--- src/rtl/axilite_m_queued.sv ---
// axilite_m_queued: AXI4-Lite master running queued read/write commands in order, one completion each, with a wait-state timeout
module axilite_m_queued #(
  parameter int ADDR_W  = 32,
  parameter int DATA_W  = 32,
  parameter int DEPTH   = 4,
  parameter int TIMEOUT = 256
) (
  input  logic                  m_axi_aclk,
  input  logic                  m_axi_aresetn,
  input  logic                  cmd_valid,
  output logic                  cmd_ready,
  input  logic                  cmd_we,
  input  logic [ADDR_W-1:0]     cmd_addr,
  input  logic [DATA_W-1:0]     cmd_wdata,
  input  logic [DATA_W/8-1:0]   cmd_wstrb,
  output logic                  rsp_valid,
  input  logic                  rsp_ready,
  output logic                  rsp_we,
  output logic [DATA_W-1:0]     rsp_rdata,
  output logic [1:0]            rsp_resp,
  output logic                  rsp_timeout,
  output logic                  busy,
  output logic [ADDR_W-1:0]     m_axi_awaddr,
  output logic [2:0]            m_axi_awprot,
  output logic                  m_axi_awvalid,
  input  logic                  m_axi_awready,
  output logic [DATA_W-1:0]     m_axi_wdata,
  output logic [DATA_W/8-1:0]   m_axi_wstrb,
  output logic                  m_axi_wvalid,
  input  logic                  m_axi_wready,
  input  logic [1:0]            m_axi_bresp,
  input  logic                  m_axi_bvalid,
  output logic                  m_axi_bready,
  output logic [ADDR_W-1:0]     m_axi_araddr,
  output logic [2:0]            m_axi_arprot,
  output logic                  m_axi_arvalid,
  input  logic                  m_axi_arready,
  input  logic [DATA_W-1:0]     m_axi_rdata,
  input  logic [1:0]            m_axi_rresp,
  input  logic                  m_axi_rvalid,
  output logic                  m_axi_rready
);
  localparam int AW = $clog2(DEPTH);
  typedef struct packed {
    logic                we;
    logic [ADDR_W-1:0]   addr;
    logic [DATA_W-1:0]   wdata;
    logic [DATA_W/8-1:0] wstrb;
  } cmd_t;
  typedef enum logic [2:0] {IDLE, WR, WR_B, RD_AR, RD_R, RSP} st_t;
  cmd_t mem_q [DEPTH];
  cmd_t cur_q;
  st_t st_q;
  logic [AW:0] wp_q, rp_q;
  logic [31:0] cnt_q;
  logic issue_q, aw_done_q, w_done_q;
  logic full, empty, push, pop, aw_fin, w_fin, adv, wait_st, tmo_exit;
  assign full = (wp_q[AW] != rp_q[AW]) && (wp_q[AW-1:0] == rp_q[AW-1:0]);
  assign empty = wp_q == rp_q;
  assign cmd_ready = m_axi_aresetn && !full;
  assign push = cmd_valid && cmd_ready;
  // issue_q marks a popped command waiting one cycle before its AXI valids rise
  assign pop = (st_q == IDLE) && !issue_q && !empty;
  assign busy = (st_q != IDLE) || issue_q || !empty;
  assign m_axi_awprot = 3'b000;
  assign m_axi_arprot = 3'b000;
  assign aw_fin = aw_done_q || (m_axi_awvalid && m_axi_awready);
  assign w_fin = w_done_q || (m_axi_wvalid && m_axi_wready);
  assign wait_st = st_q inside {WR, WR_B, RD_AR, RD_R};
  assign adv = (st_q == WR) ? aw_fin && w_fin :
               (st_q == WR_B) ? m_axi_bvalid :
               (st_q == RD_AR) ? m_axi_arready : m_axi_rvalid;
  assign tmo_exit = wait_st && !adv && (TIMEOUT != 0) && (cnt_q == 32'(TIMEOUT - 1));
  always_ff @(posedge m_axi_aclk) begin
    if (push) mem_q[wp_q[AW-1:0]] <= '{cmd_we, cmd_addr, cmd_wdata, cmd_wstrb};
  end
  always_ff @(posedge m_axi_aclk) begin
    if (!m_axi_aresetn) begin
      wp_q <= '0;
      rp_q <= '0;
    end else begin
      if (push) wp_q <= wp_q + (AW+1)'(1);
      if (pop) rp_q <= rp_q + (AW+1)'(1);
    end
  end
  always_ff @(posedge m_axi_aclk) begin
    if (!m_axi_aresetn) begin
      st_q <= IDLE;
      issue_q <= 1'b0;
      cur_q <= '0;
      cnt_q <= '0;
      aw_done_q <= 1'b0;
      w_done_q <= 1'b0;
      m_axi_awvalid <= 1'b0;
      m_axi_wvalid <= 1'b0;
      m_axi_bready <= 1'b0;
      m_axi_arvalid <= 1'b0;
      m_axi_rready <= 1'b0;
      m_axi_awaddr <= '0;
      m_axi_wdata <= '0;
      m_axi_wstrb <= '0;
      m_axi_araddr <= '0;
      rsp_valid <= 1'b0;
      rsp_we <= 1'b0;
      rsp_rdata <= '0;
      rsp_resp <= 2'b00;
      rsp_timeout <= 1'b0;
    end else begin
      cnt_q <= cnt_q + 32'd1;
      case (st_q)
        IDLE: begin
          if (issue_q) begin
            issue_q <= 1'b0;
            cnt_q <= '0;
            aw_done_q <= 1'b0;
            w_done_q <= 1'b0;
            st_q <= cur_q.we ? WR : RD_AR;
            m_axi_awvalid <= cur_q.we;
            m_axi_wvalid <= cur_q.we;
            m_axi_arvalid <= !cur_q.we;
            if (cur_q.we) begin
              m_axi_awaddr <= cur_q.addr;
              m_axi_wdata <= cur_q.wdata;
              m_axi_wstrb <= cur_q.wstrb;
            end else m_axi_araddr <= cur_q.addr;
          end else if (pop) begin
            cur_q <= mem_q[rp_q[AW-1:0]];
            issue_q <= 1'b1;
          end
        end
        WR: begin
          aw_done_q <= aw_fin;
          w_done_q <= w_fin;
          if (m_axi_awready) m_axi_awvalid <= 1'b0;
          if (m_axi_wready) m_axi_wvalid <= 1'b0;
          if (adv) begin
            m_axi_bready <= 1'b1;
            cnt_q <= '0;
            st_q <= WR_B;
          end
        end
        WR_B: begin
          if (adv) begin
            m_axi_bready <= 1'b0;
            rsp_valid <= 1'b1;
            rsp_we <= 1'b1;
            rsp_rdata <= '0;
            rsp_resp <= m_axi_bresp;
            rsp_timeout <= 1'b0;
            st_q <= RSP;
          end
        end
        RD_AR: begin
          if (adv) begin
            m_axi_arvalid <= 1'b0;
            m_axi_rready <= 1'b1;
            cnt_q <= '0;
            st_q <= RD_R;
          end
        end
        RD_R: begin
          if (adv) begin
            m_axi_rready <= 1'b0;
            rsp_valid <= 1'b1;
            rsp_we <= 1'b0;
            rsp_rdata <= m_axi_rdata;
            rsp_resp <= m_axi_rresp;
            rsp_timeout <= 1'b0;
            st_q <= RSP;
          end
        end
        RSP: begin
          if (rsp_ready) begin
            rsp_valid <= 1'b0;
            st_q <= IDLE;
          end
        end
        default: st_q <= IDLE;
      endcase
      // a stuck slave is abandoned; anything it sends later is ignored since no ready stays high
      if (tmo_exit) begin
        m_axi_awvalid <= 1'b0;
        m_axi_wvalid <= 1'b0;
        m_axi_bready <= 1'b0;
        m_axi_arvalid <= 1'b0;
        m_axi_rready <= 1'b0;
        rsp_valid <= 1'b1;
        rsp_we <= cur_q.we;
        rsp_rdata <= '0;
        rsp_resp <= 2'b10;
        rsp_timeout <= 1'b1;
        st_q <= RSP;
      end
    end
  end
endmodule

--- config.mk ---
export PLATFORM = ihp-sg13g2
export DESIGN_NAME = axilite_m_queued
export DESIGN_NICKNAME = d
export VERILOG_FILES = /design/src/rtl/axilite_m_queued.sv
export SDC_FILE = /design/constraint.sdc
export NUM_CORES = 1
export LEC_CHECK = 0
export BUFFER_PORTS_ARGS = -buffer_cell sg13g2_buf_2
export CAP_MARGIN = 10
export CORE_UTILIZATION = 29
export DETAILED_ROUTE_END_ITERATION = 8
export PLACE_DENSITY_LB_ADDON = 0.08
export SLEW_MARGIN = 20
export SYNTH_ARGS = -nofsm -noshare
export SYNTH_HDL_FRONTEND = slang
export SYNTH_SLANG_ARGS = --single-unit
--- constraint.sdc ---
create_clock -name m_axi_aclk -period 2 [get_ports m_axi_aclk]
set_input_delay 0.4 -clock m_axi_aclk [delete_from_list [all_inputs] [get_ports m_axi_aclk]]
set_output_delay 0.4 -clock m_axi_aclk [all_outputs]
set_load 0.05 [all_outputs]
==> impl_metrics.env, run 1 <==
export IMPL_die_h_um=421
export IMPL_violations="max-fanout violations"
export IMPL_portBuffers=257
export IMPL_finalHoldViolations=0
export IMPL_syn_instance_count=1783
export IMPL_numCtsBuffers=84
export IMPL_worst_ep_arrival_time_ns=1.96
export IMPL_drtPass1Iterations=4
export IMPL_synth_seq_cells=531
export IMPL_yosysWarnings=1
export IMPL_place_congestion=0.484
export IMPL_maxCapViolCount=0
export IMPL_tapCellCount=0
export IMPL_io_pins=264
export IMPL_status="complete, but fails checks"
export IMPL_syn_avg_cell_area_um2=24.3
export IMPL_pwr_density_cell_nw_per_um2=608
export IMPL_finClkSkew_ns=0.00880
export IMPL_fin_crit_sh_pct=87.4
export IMPL_utilization_pct=36.6
export IMPL_hold_buffers=0
export IMPL_pre_cts_ws_ns=0.116
export IMPL_cts_num_sinks=531
export IMPL_grt_pass1_wl_um=129000
export IMPL_clkPwrFrac_pct=32.3
export IMPL_diodes=0
export IMPL_ant_nets=0
export IMPL_fp_dieW_um=421
export IMPL_clockBufferDepth=3
export IMPL_setup_tns_ns=0
export IMPL_final_cell_mix="dfrbpq_1 (531), tiehi (531), mux2_1 (379), buf_2 (292), buf_1 (151)"
export IMPL_worst_slew_pin_slew_ns=0.483
export IMPL_fin_crit_ns=1.75
export IMPL_grt_max_degree=17
export IMPL_area_growth_syn_to_layout_pct=24.5
export IMPL_synth_area_um2=43300
export IMPL_root_buffer="buf_16"
export IMPL_ctsResizeCount=0
export IMPL_switching_share_pct=19.7
export IMPL_power_total_mw=32.8
export IMPL_grt_setup_unrepaired="false"
export IMPL_cts_tree="done"
export IMPL_synthDistinctLibCells=37
export IMPL_grt_overflow=0
export IMPL_fmax_mhz=572
export IMPL_yosysTopAreaCell="dfrbpq_1"
export IMPL_finalWorstSetupSlack_ns=0.253
export IMPL_internal_power_mw=26.3
export IMPL_antenna_found_initial=2
export IMPL_maxSlewViolCount=0
export IMPL_hold_path_class="in -> reg"
export IMPL_cp_slowest_cell="nor2_1"
export IMPL_leakage_nw=6190
export IMPL_drt_total_wl_um=87400
export IMPL_cts_setup_buffers=0
export IMPL_yosys_area_top_type_share_pct=60.1
export IMPL_wl_per_cell_um=32.3
export IMPL_grt_pass1_vias=16500
export IMPL_track_usage_pct=6.36
export IMPL_initial_core_util_pct=29.4
export IMPL_synthTopCellsByArea="dfrbpq_1 (60%), mux2_1 (16%), mux4_1 (6.1%)"
export IMPL_crit_type="reg -> reg"
export IMPL_nNetsFinal=2811
export IMPL_setup_viol_count_final=0
export IMPL_vias=14700
export IMPL_insertion_delay_ns=0.34
export IMPL_drt_iter0_drc=448
export IMPL_worst_path_max_fanout=8
export IMPL_r2r_setup_slack_ns=0.25
export IMPL_p_sw_mw=6.45
export IMPL_end_kind="flip-flop"
export IMPL_vias_per_cell=5.42
export IMPL_drv_fanout=1
export IMPL_clkTransAtPathRegs_ns=0.03
export IMPL_vdd_drop_max_v=0.00768
export IMPL_layout_drive_gt1_share_pct=16.1
export IMPL_worstPathCellList="buf_1, nand2b_1, or4_1, and3_1, nor2_1, buf_1, a22oi_1, nor2_1"
export IMPL_coreArea_um2=147000
export IMPL_critical_path_required_ns=2.21
export IMPL_post_route_drc_count=0
export IMPL_cp_slowest_stage_delay_ns=0.31
export IMPL_dieArea_um2=178000
export IMPL_htreeDepth=4
export IMPL_dp_hpwl_um=66900
export IMPL_critPathLaunchType="flip-flop"
export IMPL_p_comb_share_pct=13.9
export IMPL_yosysSeqAreaShare_pct=60.1
export IMPL_seqPwrFrac_pct=53.9
export IMPL_num_rows=101
export IMPL_maxSlewHeadroom_pct=80.7
## metrics by stage
| step | cell area, um2 | std cells | hold slack, ns |
|---|---|---|---|
| 6_report | 53900 | 2709 | 0.241 |
| 5_1_grt | 53900 | 2709 | 0.150 |
| 4_1_cts | 53900 | 2709 | 0.152 |
| 3_5_place_dp | 49500 | 2611 | 0.292 |
| 3_3_place_gp | 49500 | 2611 | 0.301 |
| 2_1_floorplan | 47200 | 2318 | 0.285 |
## registers in the layout, summed over array words and instances (netlist names), 2 cells and up
| signal | count |
|---|---|
| m_axi_wstrb | 4 |
| m_axi_awaddr | 32 |
| m_axi_araddr | 32 |
| cur_q | 69 |
| rsp_rdata | 32 |
| cnt_q | 32 |
| st_q | 3 |
| rp_q | 3 |
| mem_q | 276 |
| m_axi_wdata | 32 |
| rsp_resp | 2 |
| wp_q | 3 |
## Yosys cell counts (all sizes together)
cell type	n
dfrbpq	531
mux2	379
buf	172
and2	107
nand2	98
nor2	91
a21oi	84
o21ai	82
mux4	69
a22oi	38
nand3	24
xor2	23
xnor2	17
inv	11
nor3	9
nor4	9
nand4	8
and3	5
nor2b	5
or2	4
and4	3
nand2b	3
nand3b	3
or3	3
or4	2
a221oi	1
tiehi	1
tielo	1
## worst max-delay path: cells and delay by family (launching register included)
family                 cells  cell delay, ns
buffers and inverters      2            0.40
AOI/OAI and AO/OA          1            0.10
and+or+nand+nor            5            0.85
DFF                        1            0.26
## routing by layer
| metal | track usage, % | up-vias | wire, um | part of all wire (%) |
|---|---|---|---|---|
| Metal3 | 10.8 | 63 | 39900 | 46 |
| Metal1 | - | 8098 | - | - |
| Metal5 | 0 | - | 41 | 0.047 |
| Metal4 | 0.0328 | 8 | 443 | 0.51 |
| Metal2 | 15.0 | 6526 | 47000 | 54 |
## power by group through the flow
stage | clock (mW) | combinational [mW] | sequential (mW)
finish | 10.6 | 4.54 | 17.6
global route | 11.2 | 5.05 | 17.8
CTS | 10.8 | 4.67 | 17.7
detailed placement | 0 | 4.64 | 17.8
global placement | 0 | 4.62 | 17.8
floorplan | 0 | 3.27 | 17.6
## cell type report
type	instances	area, um2
clock buffer	98	4450
timing repair buffer	465	4230
fill	9045	93400
tie	537	3900
inverter	11	59.9
sequential	531	26000
multi-input combinational	1067	15300
## worst paths after layout
path                                       from             to  depth (start not counted)
worst min register to register     m_axi_bready   m_axi_bready                          2
worst max register to register          st_q[0]   rsp_rdata[4]                          8
worst min-delay path            m_axi_rdata[11]  rsp_rdata[11]                          3
worst max-delay path                    st_q[0]   rsp_rdata[4]                          8
## logic make-up (layout without fill, tap and decap cells)
group | Yosys count | after routing | share of synthesized area [%]
flops | 531 | 531 | 60.1
xor+xnor | 40 | 40 | 1.34
other cells | 2 | 537 | 0.0335
buf+inv | 183 | 574 | 4.63
compound gates | 205 | 205 | 4.46
simple gates | 374 | 374 | 7.50
mux | 448 | 448 | 22.0
No activity file was read; power rests on OpenSTA's default activity.
==> inputs of run 2 (changes only) <==
clock period = 2.1 ns   (was 2 ns; I/O delays follow)
==> run 2 against run 1 <==
Die area stayed put. The flow still finishes with violations (max-fanout violations). Setup slack better by 0.052 ns. Utilization is 0.17 points lower. Maximum frequency is 2.7% lower. Critical path type unchanged. Highest routed layer unchanged. Cell area is 0.45% lower.
==> impl_metrics.env, run 2 (synthesis results as in run 1) <==
export IMPL_setup_viol_count_final=0
export IMPL_finalHoldViolations=0
export IMPL_setup_tns_ns=0
export IMPL_crit_end="mem_q[1][51]"
export IMPL_end_kind="flip-flop"
export IMPL_drtPass1Iterations=4
export IMPL_nNetsFinal=2806
export IMPL_io_pins=264
export IMPL_track_usage_pct=6.37
export IMPL_initial_core_util_pct=29.4
export IMPL_fp_dieW_um=421
export IMPL_maxSlewViolCount=0
export IMPL_regArea_um2=26000
export IMPL_clockBufferDepth=3
export IMPL_r2r_setup_slack_ns=0.30
export IMPL_hold_buffers=0
export IMPL_finClkSkew_ns=0.00891
export IMPL_vias_per_cell=5.46
export IMPL_drv_fanout=1
export IMPL_insertion_delay_ns=0.34
export IMPL_num_rows=101
export IMPL_critPathLaunchType="flip-flop"
export IMPL_r2r_end="mem_q[1][51]"
export IMPL_place_congestion=0.482
export IMPL_dieArea_um2=178000
export IMPL_hold_path_class="in -> reg"
export IMPL_multi_input_area_um2=15300
export IMPL_ant_nets=0
export IMPL_fmax_mhz=557
export IMPL_antenna_found_initial=1
export IMPL_final_cell_mix="dfrbpq_1 (531), tiehi (531), mux2_1 (379), buf_2 (281), buf_1 (168)"
export IMPL_numCtsBuffers=84
export IMPL_worst_ep_arrival_time_ns=2.01
export IMPL_largest_reg_flops=276
export IMPL_busiest_layer="Metal2"
export IMPL_grt_use_metal4_pct=0
export IMPL_maxCapViolCount=0
export IMPL_cts_num_sinks=531
export IMPL_dp_hpwl_um=66800
export IMPL_fin_crit_ns=1.80
export IMPL_pwr_density_cell_nw_per_um2=579
export IMPL_area_growth_syn_to_layout_pct=23.9
export IMPL_diodes=0
export IMPL_wl_per_cell_um=32.5
export IMPL_drt_total_wl_um=87900
export IMPL_grt_use_metal3_pct=10.7
export IMPL_grt_max_degree=17
export IMPL_min_from="m_axi_rdata[10]"
export IMPL_layout_drive_gt1_share_pct=15.4
export IMPL_utilization_pct=36.4
export IMPL_drt_iter0_drc=522
export IMPL_coreArea_um2=147000
export IMPL_cts_setup_buffers=0
export IMPL_die_h_um=421
export IMPL_tapCellCount=0
export IMPL_critical_path_required_ns=2.32
export IMPL_grt_overflow=0
export IMPL_status="complete, but fails checks"
export IMPL_leakage_nw=6180
export IMPL_cts_tree="done"
export IMPL_worst_slew_pin_slew_ns=0.462
export IMPL_power_total_mw=31.1
export IMPL_portBuffers=257
export IMPL_fin_crit_sh_pct=85.5
export IMPL_maxSlewHeadroom_pct=81.6
export IMPL_root_buffer="buf_16"
export IMPL_reg2reg_from="rp_q[1]"
export IMPL_clkTransAtPathRegs_ns=0.03
export IMPL_worst_path_max_fanout=8
export IMPL_finalWorstSetupSlack_ns=0.305
export IMPL_vias=14800
export IMPL_htreeDepth=4
export IMPL_vdd_drop_max_v=0.00971
export IMPL_fillCellCount=9130
export IMPL_reg2regPathDepth=7
export IMPL_grt_setup_unrepaired="false"
export IMPL_violations="max-fanout violations"
export IMPL_grt_pass1_wl_um=129000
export IMPL_post_route_drc_count=0
export IMPL_grt_pass1_vias=16600
export IMPL_startpoint="rp_q[1]"
export IMPL_crit_type="reg -> reg"
export IMPL_use_metal2_pct=15.1
export IMPL_pre_cts_ws_ns=0.116
run 2: changes by cell type in the layout (fill, tap and decap cells not counted):
cell    before  now
buf_1      151  168
buf_4        9    5
buf_16     100   98
buf_2      292  281
and3_2       0    1
buf_8       11    6
and3_1       5    4
run 2: through the flow:
| step | cell area [um2] | std cells | hold slack [ns] |
|---|---|---|---|
| global route | 53700 | 2704 | 0.180 |
| floorplan | 47200 | 2318 | 0.285 |
| detailed placement | 49200 | 2606 | 0.299 |
| finish | 53700 | 2704 | 0.262 |
| global placement | 49200 | 2606 | 0.300 |
| CTS | 53700 | 2704 | 0.174 |
run 2: final cells by class:
type / instances / share of cell area, %
inverter: 11 / 0.112
multi-input combinational: 1067 / 28.5
clock buffer: 98 / 8.28
tie: 537 / 7.26
timing repair buffer: 460 / 7.42
sequential: 531 / 48.5
run 2: worst max-delay path, cell delays in order, from the launching register on:
cell	delay (ns)
dfrbpq_1	0.26
xnor2_1	0.12
nand3_1	0.07
nand4_1	0.21
nor2_1	0.32
buf_2	0.27
buf_2	0.23
mux2_1	0.20
run 2: worst min path at each step:
stage                                to  slack [ns]  cells past startpoint
after floorplan                cur_q[0]        0.29                      2
after global placement      rsp_resp[0]        0.30                      2
after detailed placement    rsp_resp[0]        0.30                      2
after CTS                 rsp_rdata[10]        0.17                      3
after global routing      rsp_rdata[10]        0.18                      3
final                     rsp_rdata[10]        0.26                      3
run 2: timing repair:
action / in CTS / in global routing
hold endpoints to repair: 0 / 0
setup endpoints to repair: 0 / 1
resized for setup: 0 / 1
run 2: metal layers:
layer | part of all wire, % | vias to the layer above | wire, um
Metal5 | 0.016 | - | 14
Metal4 | 0.22 | 2 | 195
Metal3 | 45 | 47 | 39800
Metal2 | 55 | 6632 | 47900
Metal1 | - | 8074 | -
run 2: power breakdown:
group | total, mW | switching, mW | internal [mW]
logic | 4.20 | 2.15 | 2.04
clock network | 10.1 | 3.29 | 6.77
registers | 16.8 | 0.679 | 16.1
total | 31.1 | 6.13 | 24.9
==> inputs of run 3 (changes only) <==
==> constraint.sdc (replaced) <==
create_clock -name m_axi_aclk -period 2.1 [get_ports m_axi_aclk]
set_input_delay 0.105 -clock m_axi_aclk [delete_from_list [all_inputs] [get_ports m_axi_aclk]]
set_output_delay 0.105 -clock m_axi_aclk [all_outputs]
set_load 0.05 [all_outputs]
==> run 3 against run 2 <==
Combinational power grew 3%. Die area is the same. Power grew 0.40%. The run still ends with max-fanout violations unresolved. Critical endpoint is now rsp_resp[0]. Cell area grew 3.3%. Setup slack lost 0.12 ns. Cell count grew 4.1%.
==> impl_metrics.env, run 3 (synthesis results as in run 1) <==
export IMPL_coreArea_um2=147000
export IMPL_cts_setup_buffers=0
export IMPL_min_from="m_axi_aresetn"
export IMPL_cp_slowest_cell="dlygate4sd3_1"
export IMPL_die_h_um=421
export IMPL_nNetsFinal=2918
export IMPL_pre_cts_ws_ns=-0.186
export IMPL_utilization_pct=37.6
export IMPL_setup_tns_ns=0
export IMPL_setup_viol_count_final=0
export IMPL_maxCapViolCount=0
export IMPL_holdWs_ns=0.0716
export IMPL_leakage_nw=6110
export IMPL_vias_per_cell=5.39
export IMPL_vias=15200
export IMPL_r2r_setup_slack_ns=0.18
export IMPL_reg2regPathDepth=9
export IMPL_fillCellCount=8986
export IMPL_maxSlewViolCount=0
export IMPL_fin_crit_ns=1.92
export IMPL_end_kind="flip-flop"
export IMPL_final_cell_mix="dfrbpq_1 (531), tiehi (531), mux2_1 (379), buf_2 (285), buf_1 (173)"
export IMPL_antenna_found_initial=1
export IMPL_portBuffers=257
export IMPL_cts_tree="done"
export IMPL_num_rows=101
export IMPL_wl_per_cell_um=31.5
export IMPL_grt_max_degree=17
export IMPL_finalHoldViolations=0
export IMPL_min_to="m_axi_wdata[27]"
export IMPL_drt_total_wl_um=88700
export IMPL_fmax_mhz=522
export IMPL_cts_num_sinks=531
export IMPL_io_pins=264
export IMPL_power_total_mw=31.2
export IMPL_area_growth_syn_to_layout_pct=28.0
export IMPL_crit_type="reg -> reg"
export IMPL_drt_iter0_drc=437
export IMPL_critPathLaunchType="flip-flop"
export IMPL_vdd_drop_max_v=0.00777
export IMPL_r2r_end="rsp_resp[0]"
export IMPL_finalWorstSetupSlack_ns=0.184
export IMPL_htreeDepth=4
export IMPL_grt_pass1_wl_um=131000
export IMPL_tapCellCount=0
export IMPL_reg2reg_from="st_q[1]"
export IMPL_post_route_drc_count=0
export IMPL_ant_nets=0
export IMPL_worst_path_max_fanout=8
export IMPL_hold_path_class="in -> reg"
export IMPL_critPathBufInv=3
export IMPL_dieArea_um2=178000
export IMPL_clockBufferDepth=3
export IMPL_layout_drive_gt1_share_pct=14.8
export IMPL_maxSlewHeadroom_pct=82.0
export IMPL_grt_setup_unrepaired="false"
export IMPL_cp_slowest_stage_delay_ns=0.40
export IMPL_insertion_delay_ns=0.34
export IMPL_grt_overflow=0
export IMPL_dp_hpwl_um=66700
export IMPL_worst_ep_arrival_time_ns=2.13
export IMPL_place_congestion=0.484
export IMPL_drv_fanout=1
export IMPL_root_buffer="buf_16"
export IMPL_path_delay_family="buffers and inverters"
export IMPL_critical_path_required_ns=2.31
export IMPL_hold_path_depth=2
export IMPL_clkTransAtPathRegs_ns=0.03
export IMPL_worstPathCellList="buf_1, nor2b_1, a22oi_1, or2_1, buf_1, a21oi_1, dlygate4sd3_1, a21oi_1, nor2_1"
export IMPL_pwr_density_cell_nw_per_um2=563
export IMPL_initial_core_util_pct=29.4
export IMPL_grt_pass1_vias=17100
export IMPL_finClkSkew_ns=0.00494
export IMPL_fin_crit_sh_pct=91.2
export IMPL_largest_reg_flops=276
export IMPL_violations="max-fanout violations"
export IMPL_worst_slew_pin_slew_ns=0.451
export IMPL_diodes=0
export IMPL_fp_dieW_um=421
export IMPL_status="complete, but fails checks"
export IMPL_drtPass1Iterations=4
export IMPL_numCtsBuffers=84
export IMPL_track_usage_pct=6.45
[run 3: layout make-up]
type / count / area, um2 / share of cell area [%]
multi-input cells: 1067 / 15300 / 27.6
flip-flops and latches: 531 / 26000 / 46.9
clock buffers: 98 / 4450 / 8.02
repair buffers: 572 / 5720 / 10.3
inverters: 11 / 59.9 / 0.108
tie cells: 537 / 3900 / 7.03
[run 3: repair_timing]
item / in CTS / in global routing
hold buffers: 106 / 0
endpoints found under the setup margin: 55 / 0
resized for setup: 2 / 0
endpoints found under the hold margin: 313 / 0
[run 3: where the power goes]
group          internal (mW)  switching [mW]  total, mW
registers               16.1           0.699       16.8
logic                   2.15            2.18       4.33
clock network           6.77            3.26       10.0
[run 3: metal layers]
metal / routed length (um) / vias to the layer above / GRT usage (%) / part of all wire [%]
Metal2: 47500 / 6805 / 15.3 / 54
Metal1: - / 8298 / - / -
Metal4: 623 / 4 / 0.0398 / 0.70
Metal5: 15 / - / 0 / 0.017
Metal3: 40500 / 83 / 10.9 / 46
[run 3: worst max-delay path by stage]
stage | from | end | cells past startpoint
2_1_floorplan | wp_q[0] | mem_q[0][58] | 10
3_3_place_gp | wp_q[0] | cur_q[16] | 7
3_5_place_dp | wp_q[0] | cur_q[14] | 7
4_1_cts | wp_q[0] | busy | 5
5_1_grt | st_q[1] | rsp_resp[0] | 9
6_report | st_q[1] | rsp_resp[0] | 9
[run 3: worst register-to-register path, stage delays in order, from the launching register on]
cell           delay [ns]
dfrbpq_1             0.27
buf_1                0.19
nor2b_1              0.23
a22oi_1              0.12
or2_1                0.22
buf_1                0.19
a21oi_1              0.09
dlygate4sd3_1        0.40
a21oi_1              0.04
nor2_1               0.06
[run 3: metrics by stage]
step	cell area, um2	cells
after floorplan	47200	2318
after global placement	49200	2612
after detailed placement	49200	2612
after CTS	55400	2816
after global routing	55400	2816
final	55400	2816
